**src/rtl/spi_target_pkg.sv**
```systemverilog
// spi_target_pkg: shared types and constants for the spi_target SPI responder.
//   state_e      transaction state (IDLE, CMD, WDATA, RDATA)
//   CMD_RW_BIT   bit of the command byte selecting write (1) or read (0)
//   SYNC_STAGES  depth of the bus synchronisers
package spi_target_pkg;

    typedef enum logic [1:0] {
        IDLE  = 2'd0,
        CMD   = 2'd1,
        WDATA = 2'd2,
        RDATA = 2'd3
    } state_e;

    localparam int unsigned CMD_RW_BIT  = 7;
    localparam int unsigned SYNC_STAGES = 2;

endpackage

```
**src/rtl/spi_target_sync.sv**
```systemverilog
// spi_target_sync: multi-flop synchroniser with edge detection for one
// asynchronous bus line. All flops reset to RESET_VAL (the idle bus level),
// so no spurious edge is reported on leaving reset.
// Ports:
//   clk_i   local clock
//   rst_i   synchronous active-high reset
//   d_i     asynchronous input
//   q_o     synchronised level (last synchroniser stage)
//   rise_o  one-cycle pulse on a synchronised 0->1 transition
//   fall_o  one-cycle pulse on a synchronised 1->0 transition
module spi_target_sync
    import spi_target_pkg::*;
#(
    parameter int unsigned STAGES    = SYNC_STAGES,
    parameter logic        RESET_VAL = 1'b0
) (
    input  logic clk_i,
    input  logic rst_i,
    input  logic d_i,
    output logic q_o,
    output logic rise_o,
    output logic fall_o
);

    logic [STAGES-1:0] sync_q;
    logic              prev_q;

    always_ff @(posedge clk_i) begin
        if (rst_i) begin
            sync_q <= {STAGES{RESET_VAL}};
            prev_q <= RESET_VAL;
        end else begin
            sync_q <= {sync_q[STAGES-2:0], d_i};
            prev_q <= sync_q[STAGES-1];
        end
    end

    assign q_o    = sync_q[STAGES-1];
    assign rise_o =  sync_q[STAGES-1] & ~prev_q;
    assign fall_o = ~sync_q[STAGES-1] &  prev_q;

endmodule

```
**src/rtl/spi_target.sv**
```systemverilog
// spi_target: SPI mode-0 responder (MSB first) bridging a command byte plus a
// data burst onto a local register bus with one-cycle read/write strobes.
// The first byte shifted out is always status_in; read data follows.
// Ports:
//   clk, cpld_rst              local clock, synchronous active-high reset
//   SPI_csb, SPI_sck, SPI_si   bus inputs, asynchronous to clk
//   SPI_so, so_oe              serial data out and its output enable
//   status_in                  status byte returned first in every transaction
//   reg_addr, reg_wdata        register bus address and write data
//   reg_we, reg_re             one-cycle write / read strobes
//   reg_rdata                  read data, valid the cycle after reg_re
//   busy                       transaction open
// Build option: define SPI_TARGET_AUTOINC_EN to advance the address by one
// after each data byte; otherwise the command address is held (FIFO port).
module spi_target
    import spi_target_pkg::*;
#(
    parameter int unsigned ADDR_W = 7
) (
    input  logic              clk,
    input  logic              cpld_rst,
    input  logic              SPI_csb,
    input  logic              SPI_sck,
    input  logic              SPI_si,
    output logic              SPI_so,
    output logic              so_oe,
    input  logic [7:0]        status_in,
    output logic [ADDR_W-1:0] reg_addr,
    output logic [7:0]        reg_wdata,
    output logic              reg_we,
    output logic              reg_re,
    input  logic [7:0]        reg_rdata,
    output logic              busy
);

`ifdef SPI_TARGET_AUTOINC_EN
    localparam logic AUTOINC = 1'b1;
`else
    localparam logic AUTOINC = 1'b0;
`endif

    // ---------------- bus synchronisers ----------------
    logic csb_s, csb_rise, csb_fall;
    logic sck_s, sck_rise, sck_fall;
    logic si_s, si_rise, si_fall;
    logic [1:0] si_unused;

    spi_target_sync #(.STAGES(SYNC_STAGES), .RESET_VAL(1'b1)) u_sync_csb (
        .clk_i(clk), .rst_i(cpld_rst), .d_i(SPI_csb),
        .q_o(csb_s), .rise_o(csb_rise), .fall_o(csb_fall)
    );
    spi_target_sync #(.STAGES(SYNC_STAGES), .RESET_VAL(1'b0)) u_sync_sck (
        .clk_i(clk), .rst_i(cpld_rst), .d_i(SPI_sck),
        .q_o(sck_s), .rise_o(sck_rise), .fall_o(sck_fall)
    );
    spi_target_sync #(.STAGES(SYNC_STAGES), .RESET_VAL(1'b0)) u_sync_si (
        .clk_i(clk), .rst_i(cpld_rst), .d_i(SPI_si),
        .q_o(si_s), .rise_o(si_rise), .fall_o(si_fall)
    );
    assign si_unused = {si_rise, si_fall};

    // ---------------- state and datapath registers ----------------
    state_e            state_q, state_d;
    logic [2:0]        bit_cnt_q;
    logic [6:0]        rx_q;
    logic [7:0]        tx_q;
    logic [ADDR_W-1:0] addr_q;
    logic [7:0]        wdata_q;
    logic              we_q, we_d;
    logic              re_q, re_d;
    logic              load_q;
    logic [SYNC_STAGES:0] fill_q;
    logic              armed_q;

    logic       active;
    logic       bit_rise;
    logic       byte_done;
    logic       start;
    logic [7:0] rx_byte;

    // The synchronisers reset to the idle bus, so a reset taken while csb is
    // really low looks like a fresh csb fall once they refill. armed_q stays
    // low until a genuinely high csb has been seen after the synchronisers
    // have refilled, so that phantom fall and the rest of the interrupted
    // transaction are ignored.
    assign active    = (state_q != IDLE);
    assign bit_rise  = sck_rise && active;
    assign rx_byte   = {rx_q, si_s};
    assign byte_done = bit_rise && (bit_cnt_q == 3'd7);
    assign start     = (state_q == IDLE) && csb_fall && armed_q;

    // State register
    always_ff @(posedge clk) begin
        if (cpld_rst) begin
            state_q <= IDLE;
        end else begin
            state_q <= state_d;
        end
    end

    // Next-state logic; a csb rise wins over any other transition
    always_comb begin
        state_d = state_q;
        case (state_q)
            IDLE:    if (start) state_d = CMD;
            CMD:     if (byte_done) state_d = rx_byte[CMD_RW_BIT] ? WDATA : RDATA;
            default: state_d = state_q;
        endcase
        if (csb_rise) state_d = IDLE;
    end

    // Strobe logic; a completed byte still strobes when csb rises in the same cycle
    always_comb begin
        we_d = 1'b0;
        re_d = 1'b0;
        if (byte_done) begin
            case (state_q)
                CMD:     re_d = !rx_byte[CMD_RW_BIT];
                WDATA:   we_d = 1'b1;
                RDATA:   re_d = 1'b1;
                default: ;
            endcase
        end
    end

    always_ff @(posedge clk) begin
        if (cpld_rst) begin
            bit_cnt_q <= '0;
            rx_q      <= '0;
            tx_q      <= '0;
            addr_q    <= '0;
            wdata_q   <= '0;
            we_q      <= 1'b0;
            re_q      <= 1'b0;
            load_q    <= 1'b0;
            fill_q    <= '0;
            armed_q   <= 1'b0;
        end else begin
            we_q   <= we_d;
            re_q   <= re_d;
            load_q <= re_q;
            fill_q <= {fill_q[SYNC_STAGES-1:0], 1'b1};
            armed_q <= armed_q | (fill_q[SYNC_STAGES] & csb_s & ~csb_rise);

            if (start || csb_rise) begin
                bit_cnt_q <= '0;
            end else if (bit_rise) begin
                bit_cnt_q <= bit_cnt_q + 3'd1;
            end

            if (bit_rise) begin
                rx_q <= rx_byte[6:0];
            end

            // No shift on the fall right after a byte boundary, so a freshly
            // loaded byte presents its MSB for the next rise.
            if (start) begin
                tx_q <= status_in;
            end else if (load_q && (state_q == RDATA)) begin
                tx_q <= reg_rdata;
            end else if (sck_fall && active && (bit_cnt_q != 3'd0)) begin
                tx_q <= {tx_q[6:0], 1'b0};
            end

            if (byte_done && (state_q == CMD)) begin
                addr_q <= rx_byte[ADDR_W-1:0];
            end else if (AUTOINC && ((byte_done && (state_q == RDATA)) || we_q)) begin
                addr_q <= addr_q + ADDR_W'(1);
            end

            if (we_d) begin
                wdata_q <= rx_byte;
            end
        end
    end

    assign SPI_so    = tx_q[7];
    assign so_oe     = armed_q & ~csb_s;
    assign busy      = armed_q & ~csb_s;
    assign reg_addr  = addr_q;
    assign reg_wdata = wdata_q;
    assign reg_we    = we_q;
    assign reg_re    = re_q;

endmodule

```
**config.mk**
```make
export PLATFORM = asap7
export DESIGN_NAME = spi_target
export DESIGN_NICKNAME = d
export VERILOG_FILES = /design/src/rtl/spi_target_pkg.sv /design/src/rtl/spi_target_sync.sv /design/src/rtl/spi_target.sv
export SDC_FILE = /design/constraint.sdc
export NUM_CORES = 1
export LEC_CHECK = 0
export BUFFER_PORTS_ARGS = -buffer_cell BUFx2_ASAP7_75t_R
export CORE_ASPECT_RATIO = 0.5
export CORE_MARGIN = 1
export CORE_UTILIZATION = 60
export CORNER = BC
export CTS_CLUSTER_SIZE = 20
export DETAILED_ROUTE_END_ITERATION = 12
export PLACE_DENSITY_LB_ADDON = 0.05
export REMOVE_ABC_BUFFERS = 1
export SETUP_SLACK_MARGIN = 10.0
export SYNTH_ARGS = -nofsm -noshare
export SYNTH_HDL_FRONTEND = slang
export SYNTH_HIERARCHICAL = 1
export SYNTH_MINIMUM_KEEP_SIZE = 0
export SYNTH_SLANG_ARGS = --single-unit
export TNS_END_PERCENT = 100
```
**constraint.sdc**
```tcl
# times in ps, capacitances in fF
create_clock -name clk -period 290 [get_ports clk]
set_input_delay 14.5 -clock clk [delete_from_list [all_inputs] [get_ports clk]]
set_output_delay 14.5 -clock clk [all_outputs]
set_load 1 [all_outputs]
```
Word level (Yosys, flattened, before mapping) --
Cells that the tools add are included.
Storage, ports and cells: memory bits (read-only) 0, flip-flop bits (word level) 50, bits in writable memories 0, latch bits 0, memories 0, output and inout bits 20, word-level logic and storage cells 68, bits of input ports 21
Cells by class: eq/ne operators 6, reduce and logical (&&, ||, !) cells 19, multiply operators 0, divide/modulo/power cells 0, bitwise logic cells 14, order comparisons 0, $add $sub $neg 1, multiplexer cells 11, shifts and indexed selects 0
Operator list (count):
- 8-bit 2-to-1 mux | 3
- 1-bit logical AND | 8
- 1-bit bitwise AND | 7
- 1-bit NOT | 6
- 3-bit nonzero test | 2
- 2-bit OR reduction | 3
- 2-bit equality test, second input constant | 2
- 1-bit 2-to-1 mux | 4
- 2-bit 2-to-1 mux | 2
- 2-bit != test, second input constant | 2
- 2-bit case mux with 2 select lines | 1
- 2-bit nonzero test | 2
- 3-bit by 1-bit adder with 3-bit output, second input constant | 1
- 3-bit equality test, second input constant | 1
- 3-bit AND reduction | 1
- 2-bit by 1-bit equality test with 1-bit output, second input constant | 1
- 2-bit zero test | 1
- 1-bit case mux with 2 select lines | 1
- 1-bit zero test | 1
- 1-bit logical OR | 1
- 1-bit OR | 1

Longest topological paths before layout --
Gate-level depths: netlist of run 1.
depth in word-level cells 7, depth in mapped cells 7, mapped depth without buffers 6

Hierarchy --
The synthesis of run 1 kept the hierarchy.
Modules (own cells, without submodules):
- spi_target | times used 1, seq. area each 12.247 um^2, area each 30.254 um^2, cells each 224
- spi_target_sync | times used 3, seq. area each 0.875 um^2, area each 1.502 um^2, cells each 10

Worst setup path before layout of run 1 --
OpenSTA, ideal clock, no wires.
path kind register -> register, from reg u_sync_sck.sync_q[1], to reg addr_q[3], in the netlist reg_addr[3], data arrival time 171.1 ps, setup time 10.1 ps, clock period less this slack 181.2 ps, cell stages (with the launch flop) 8, path slack 108.8 ps, buffers on the path 2, required time 279.9 ps, path through DFFHQNx1 -> INVx4 -> AND2x4 -> BUFx3 -> AND5x2 -> BUFx3 -> NAND2x1 -> OA211x2
On the way: word-level cells in the longest chain between the ends 4
RTL lines:
- from (decl) | line spi_target_sync.sv:25 | logic [STAGES-1:0] sync_q;
- from (signal assigned) | line spi_target_sync.sv:30 | sync_q <= {STAGES{RESET_VAL}};
- from (signal assigned) | line spi_target_sync.sv:33 | sync_q <= {sync_q[STAGES-2:0], d_i};
- 1-bit bitwise AND | line spi_target_sync.sv:39 | assign rise_o = sync_q[STAGES-1] & ~prev_q;
- named net sck_rise | line spi_target.sv:44 | logic sck_s, sck_rise, sck_fall;
- 1-bit logical AND | line spi_target.sv:87 | assign bit_rise = sck_rise && active;
- 1-bit logical AND | line spi_target.sv:89 | assign byte_done = bit_rise && (bit_cnt_q == 3'd7);
- 1-bit logical AND | line spi_target.sv:165 | if (byte_done && (state_q == CMD)) begin
- to (signal assigned) | line spi_target.sv:166 | addr_q <= rx_byte[ADDR_W-1:0];
- to (signal assigned) | line spi_target.sv:168 | addr_q <= addr_q + ADDR_W'(1);
- to (decl) | line spi_target.sv:67 | logic [ADDR_W-1:0] addr_q;
The timed path passes the listed nets, and every way through them passes these cells. A chain may end at the register's enable or synchronous reset.

Worst setup path after layout of run 1 --
from reg state_q[0], to reg tx_q[0]
On the way: word-level cells in the longest chain between the ends 4, elaborated cells between the ends (all ways) 11, classes of those cells eq/ne (1); mux (2); reduce/logical (8)
RTL lines:
- from (decl) | line spi_target.sv:63 | state_e state_q, state_d;
- from (signal assigned) | line spi_target.sv:97 | state_q <= state_d;
- 2-bit equality test (tied with other cells) | line spi_target.sv:159 | end else if (load_q && (state_q == RDATA)) begin
- 1-bit logical AND, on equally long branches | line spi_target.sv:159, spi_target.sv:90, spi_target.sv:161
- 8-bit 2-to-1 mux (tied with other cells) | line spi_target.sv:159
- 8-bit 2-to-1 mux / 3-bit nonzero test (equally long branches)
- to (signal assigned) | line spi_target.sv:158 | tx_q <= status_in;
- to (signal assigned) | line spi_target.sv:160 | tx_q <= reg_rdata;
- to (signal assigned) | line spi_target.sv:162 | tx_q <= {tx_q[6:0], 1'b0};
- to (decl) | line spi_target.sv:66 | logic [7:0] tx_q;
Parallel ways exist; a longest one is shown, timed or not.

==> results of run 1 <==
-- placed cells by master, fill, tap and decap left out, types with 2 or more instances in the layout --
master,instances
AND2x2,11
AND2x4,2
AND3x1,3
AND5x2,2
AO21x1,2
AO31x2,7
AOI211x1,2
BUFx2,57
BUFx4,5
DFFHQNx1,50
INVx1,37
INVx4,3
NAND2x1,22
NOR2x1,29
OA211x2,29
OA21x2,8
OR2x2,4
OR3x1,9
XNOR2x2,2
-- worst max-delay path by stage --
stage                                        from                       end  slack [ps]  cells past startpoint
after floorplan           state_q[0]$_SDFFE_PP0P_      tx_q[1]$_SDFFE_PP0P_         100                      4
after global placement                   cpld_rst  reg_addr[5]$_SDFFE_PP0P_          81                      3
after detailed placement                 cpld_rst      rx_q[1]$_SDFFE_PP0P_          79                      3
after CTS                 state_q[0]$_SDFFE_PP0P_      tx_q[0]$_SDFFE_PP0P_          68                      5
after global routing      state_q[0]$_SDFFE_PP0P_      tx_q[0]$_SDFFE_PP0P_          60                      5
final                     state_q[0]$_SDFFE_PP0P_      tx_q[0]$_SDFFE_PP0P_          67                      5
-- layout make-up --
| class | count | area [sq um] |
|---|---|---|
| clock buffer | 6 | 0.744 |
| clock inverter | 2 | 0.190 |
| fill | 293 | 15.6 |
| inverter | 41 | 1.94 |
| multi-input combinational | 145 | 16.3 |
| sequential | 50 | 14.6 |
| tap | 38 | 1.11 |
| timing repair buffer | 57 | 4.16 |
-- power by group through the flow --
stage / Clock [mW] / Sequential (mW) / Combinational (mW)
3_3_place_gp: 0 / 0.273 / 0.0230
6_report: 0.160 / 0.263 / 0.0277
2_1_floorplan: 0 / 0.273 / 0.0129
3_5_place_dp: 0 / 0.273 / 0.0233
5_1_grt: 0.169 / 0.263 / 0.0290
4_1_cts: 0.162 / 0.263 / 0.0277
-- stage by stage --
step / area, sq um / util (%)
finish: 39.0 / 71.4
global route: 39.0 / 71.4
CTS: 39.0 / 71.4
detailed placement: 36.8 / 67.4
global placement: 36.8 / 67.4
floorplan: 32.8 / -
-- critical path, delay by kind of cell, from the launching register on --
| kind | cells | cell delay, ps |
|---|---|---|
| simple gates | 1 | 35 |
| flops | 1 | 77 |
| compound gates | 3 | 85 |
| buf+inv | 1 | 17 |
-- routing by layer --
| layer | GRT usage, % | vias up | share of wire [%] |
|---|---|---|---|
| M1 | - | 918 | - |
| M2 | 15.8 | 1148 | 44 |
| M3 | 14.4 | 87 | 45 |
| M4 | 3.09 | 18 | 7.7 |
| M5 | 1.40 | 0 | 2.8 |
| M6 | 0 | 0 | 0 |
| M7 | 0 | - | 0 |
-- sequential cells by signal, indices dropped and copies added, names as in the netlist, 2 cells and up --
name / flops
reg_wdata: 8
tx_q: 8
reg_addr: 7
rx_q: 7
bit_cnt_q: 3
fill_q: 3
state_q: 2
u_sync_csb/sync_q: 2
u_sync_sck/sync_q: 2
u_sync_si/sync_q: 2
-- repair_timing --
action                     in CTS  in global routing
setup buffers                   0                  0
setup endpoints to repair       0                  0
hold buffers                   17                  0
resized for setup               0                  0
hold endpoints to repair       11                  0
==> impl_metrics.env, run 1 <==
export IMPL_htree_levels=2
export IMPL_cp_cell_sequence="NAND2x2, OA33x2, OAI21x1, OAI22x1, BUFx2"
export IMPL_grt_usage_pct=7.14
export IMPL_route_layer_m2_wl_microns=221
export IMPL_cts_buffers=5
export IMPL_syn_area_per_cell_sq_um=0.137
export IMPL_m3WireLength_microns=230
export IMPL_switchingPower_mw=0.106
export IMPL_holdWs_ps=2.56
export IMPL_fin_tns_setup_ps=0
export IMPL_hold_path_class="input port to flop"
export IMPL_yosysWarnings=35
export IMPL_fin_skew_ps=2.82
export IMPL_grt_max_degree=32
export IMPL_die_y_microns=7.33
export IMPL_r2r_start="state_q[0]$_SDFFE_PP0P_"
export IMPL_worstPathArrival_ps=261
export IMPL_clock_latency_ps=44
export IMPL_io_buffers=40
export IMPL_p_int_mw=0.345
export IMPL_hold_viol=0
export IMPL_drtIter0Drc=51
export IMPL_max_stage_delay_ps=77
export IMPL_max_freq_ghz=4.47
export IMPL_grt_pass1_wl_microns=865
export IMPL_power_density_nw_per_um2=11600
export IMPL_num_nets_final=321
export IMPL_dpl_hpwl_microns=354
export IMPL_overflow=0
export IMPL_antennaDiodeCount=0
export IMPL_min_period_ps=223
export IMPL_required_ps=327
export IMPL_dieWidth_microns=12.7
export IMPL_r2r_slack_ps=67
export IMPL_critPathKind="flop to flop"
export IMPL_layout_drive_gt1_share_pct=46.8
export IMPL_ir_drop_uv=6190
export IMPL_drt_pass1_iter_count=4
export IMPL_tritoncts="built"
export IMPL_clock_path_buffers=2
export IMPL_slew_viol_final=0
export IMPL_critPathCaptureType="flop"
export IMPL_startpoint_type="flop"
export IMPL_setup_violations=0
export IMPL_fp_row_count=19
export IMPL_timing_final_crit_share_pct=77.1
export IMPL_total_power_mw=0.451
export IMPL_dpl_worst_slack_ps=79.3
export IMPL_drc_errors=0
export IMPL_cts_clk_slew_worst_paths_ps=22
export IMPL_dp_cells=314
export IMPL_cp_slowest_cell="DFFHQNx1"
export IMPL_clockRootBuffer="BUFx4"
export IMPL_dieArea_sq_um=92.9
export IMPL_gp_congestion=0.509
export IMPL_area_delta_synth_final_pct=14.1
export IMPL_ant_nets=0
export IMPL_start_util_pct=62.6
export IMPL_synth_cells=250
export IMPL_min_path_cells=2
export IMPL_critPathMaxFanout=14
export IMPL_stdcell_count=339
export IMPL_clkSinkCount=50
export IMPL_comb_power_share_pct=6.1
export IMPL_hold_path_end="fill_q[1]$_SDFF_PP0_"
export IMPL_via_per_inst=6.40
export IMPL_rsz0062_at_grt="no"
export IMPL_wl_per_cell_microns=1.49
export IMPL_hold_start="cpld_rst"
export IMPL_ios=41
export IMPL_p_seq_share_pct=58.3
export IMPL_slew_headroom_pct=55.7
export IMPL_maxCapViolCount=0
export IMPL_swShare_pct=23.5
export IMPL_reg2reg_depth=5
export IMPL_worst_pin_slew_ps=142
export IMPL_syn_area_sq_um=34.1
export IMPL_outcome="complete, no violations"
export IMPL_fin_ws_ps=66.5
export IMPL_r2r_end="tx_q[0]$_SDFFE_PP0P_"
export IMPL_grt_pass1_vias=2076
export IMPL_cellLeakagePower_nw=25.4
export IMPL_m4_length_microns=39
export IMPL_drt_wl_total_microns=506
export IMPL_clkPwrFrac_pct=35.6
export IMPL_via_count=2171
export IMPL_core_area_sq_um=54.6
Power figures use the tool's default switching activity.
==> inputs of run 2 (changes only) <==
--- a/config.mk
+++ b/config.mk
@@ -8,7 +8,7 @@
 export BUFFER_PORTS_ARGS = -buffer_cell BUFx2_ASAP7_75t_R
 export CORE_ASPECT_RATIO = 0.5
 export CORE_MARGIN = 1
-export CORE_UTILIZATION = 60
+export CORE_UTILIZATION = 57
 export CORNER = BC
 export CTS_CLUSTER_SIZE = 20
 export DETAILED_ROUTE_END_ITERATION = 12
==> constraint.sdc (replaced) <==
# times in ps, capacitances in fF
create_clock -name clk -period 230 [get_ports clk]
set_input_delay 11.5 -clock clk [delete_from_list [all_inputs] [get_ports clk]]
set_output_delay 11.5 -clock clk [all_outputs]
set_load 1 [all_outputs]
==> impl_metrics.env, run 2 (synthesis results as in run 1) <==
export IMPL_grt_pass1_vias=2093
export IMPL_drc_errors=0
export IMPL_dieWidth_microns=12.9
export IMPL_clock_latency_ps=44
export IMPL_slew_headroom_pct=57.1
export IMPL_power_density_nw_per_um2=14400
export IMPL_cts_resized_gates=0
export IMPL_via_count=2142
export IMPL_drt_wl_total_microns=490
export IMPL_cts_buffers=5
export IMPL_nFillCells=290
export IMPL_slew_viol_final=0
export IMPL_worst_pin_slew_ps=137
export IMPL_dpl_hpwl_microns=357
export IMPL_cts_hold_buf=17
export IMPL_total_power_mw=0.567
export IMPL_tritoncts="built"
export IMPL_cellLeakagePower_nw=25.8
export IMPL_fin_ws_ps=30.1
export IMPL_overflow=0
export IMPL_critPathMaxFanout=8
export IMPL_outcome="complete, no violations"
export IMPL_via_per_inst=6.26
export IMPL_cts_clk_slew_worst_paths_ps=21
export IMPL_worstPathArrival_ps=237
export IMPL_grt_max_degree=32
export IMPL_drtIter0Drc=32
export IMPL_wl_per_cell_microns=1.43
export IMPL_layout_commonest_cell="BUFx2"
export IMPL_multi_input_area_sq_um=16.3
export IMPL_fp_row_count=19
export IMPL_dieArea_sq_um=96.7
export IMPL_rsz0062_at_grt="no"
export IMPL_fin_tns_setup_ps=0
export IMPL_num_nets_final=324
export IMPL_critPathCaptureType="flop"
export IMPL_clock_path_buffers=2
export IMPL_startpoint="state_q[1]$_SDFFE_PP0P_"
export IMPL_area_delta_synth_final_pct=14.9
export IMPL_r2r_slack_ps=30
export IMPL_layout_drive_gt1_share_pct=47.4
export IMPL_placedInstanceArea_sq_um=37.1
export IMPL_critPathKind="flop to flop"
export IMPL_grt_pass1_wl_microns=863
export IMPL_start_util_pct=61.0
export IMPL_stdcell_count=342
export IMPL_required_ps=267
export IMPL_r2r_start="state_q[1]$_SDFFE_PP0P_"
export IMPL_reg2reg_depth=5
export IMPL_hold_viol=0
export IMPL_clockRootBuffer="BUFx4"
export IMPL_final_cell_area_sq_um=39.2
export IMPL_timing_final_crit_share_pct=86.9
export IMPL_ir_drop_uv=6810
export IMPL_antennaDiodeCount=0
export IMPL_maxCapViolCount=0
export IMPL_drt_pass1_iter_count=3
export IMPL_final_cell_mix="BUFx2 (57), DFFHQNx1 (50), INVx1 (37), NOR2x1 (29), OA211x2 (29)"
export IMPL_crit_end="tx_q[0]$_SDFFE_PP0P_"
export IMPL_fin_util_pct=70.1
export IMPL_io_buffers=40
export IMPL_clkSinkCount=50
export IMPL_die_y_microns=7.47
export IMPL_cts_setup_buffers=0
export IMPL_hold_path_class="input port to flop"
export IMPL_max_freq_ghz=5.00
export IMPL_htree_levels=2
export IMPL_core_area_sq_um=56.0
export IMPL_holdWs_ps=2.15
export IMPL_grt_usage_pct=6.65
export IMPL_dpl_worst_slack_ps=41.2
export IMPL_dp_cells=317
export IMPL_r2r_end="tx_q[0]$_SDFFE_PP0P_"
export IMPL_min_period_ps=200
export IMPL_ant_nets=0
export IMPL_gp_congestion=0.519
export IMPL_fin_skew_ps=2.67
export IMPL_seq_area_sq_um=14.6
export IMPL_setup_violations=0
export IMPL_startpoint_type="flop"
export IMPL_ios=41
run 2: changes by cell type in the layout (fill, tap and decap cells not counted), sizes merged:
cell	previous run	this run
BUF	63	66
run 2: worst min-delay path by stage:
| stage | start | to | slack, ps | depth (start not counted) |
|---|---|---|---|---|
| 2_1_floorplan | cpld_rst | armed_q$_SDFF_PP0_ | 6 | 1 |
| 3_3_place_gp | SPI_si | u_sync_si/sync_q[0]$_SDFF_PP0_ | 26 | 2 |
| 3_5_place_dp | SPI_sck | u_sync_sck/sync_q[0]$_SDFF_PP0_ | 27 | 2 |
| 4_1_cts | SPI_sck | u_sync_sck/sync_q[0]$_SDFF_PP0_ | 2 | 4 |
| 5_1_grt | SPI_sck | u_sync_sck/sync_q[0]$_SDFF_PP0_ | 2 | 4 |
| 6_report | SPI_sck | u_sync_sck/sync_q[0]$_SDFF_PP0_ | 2 | 4 |
run 2: critical path, cell delays in order, from the launching register on:
cell      delay (ps)
DFFHQNx1          65
NAND2x2           26
OA33x2            30
OAI21x1           32
OAI22x1           20
BUFx2             17
run 2: power by group:
group | internal (mW) | total, mW | switching (mW)
registers | 0.328 | 0.331 | 0.00313
clock network | 0.0884 | 0.200 | 0.112
logic | 0.0185 | 0.0355 | 0.0169
total | 0.435 | 0.567 | 0.132
run 2: cell type report:
| cell class | count | share of cell area, % |
|---|---|---|
| sequential | 50 | 37.2 |
| tap | 38 | 2.82 |
| multi-input combinational | 145 | 41.4 |
| inverter | 41 | 4.94 |
| timing repair buffer | 60 | 11.3 |
| clock inverter | 2 | 0.483 |
| clock buffer | 6 | 1.90 |
run 2: routing by layer:
layer / routed length [microns] / global-route usage (%)
M2: 205 / 14.5
M3: 221 / 12.6
M4: 43 / 3.37
M5: 19 / 2.15
M7: 0 / 0
M6: 0 / 0
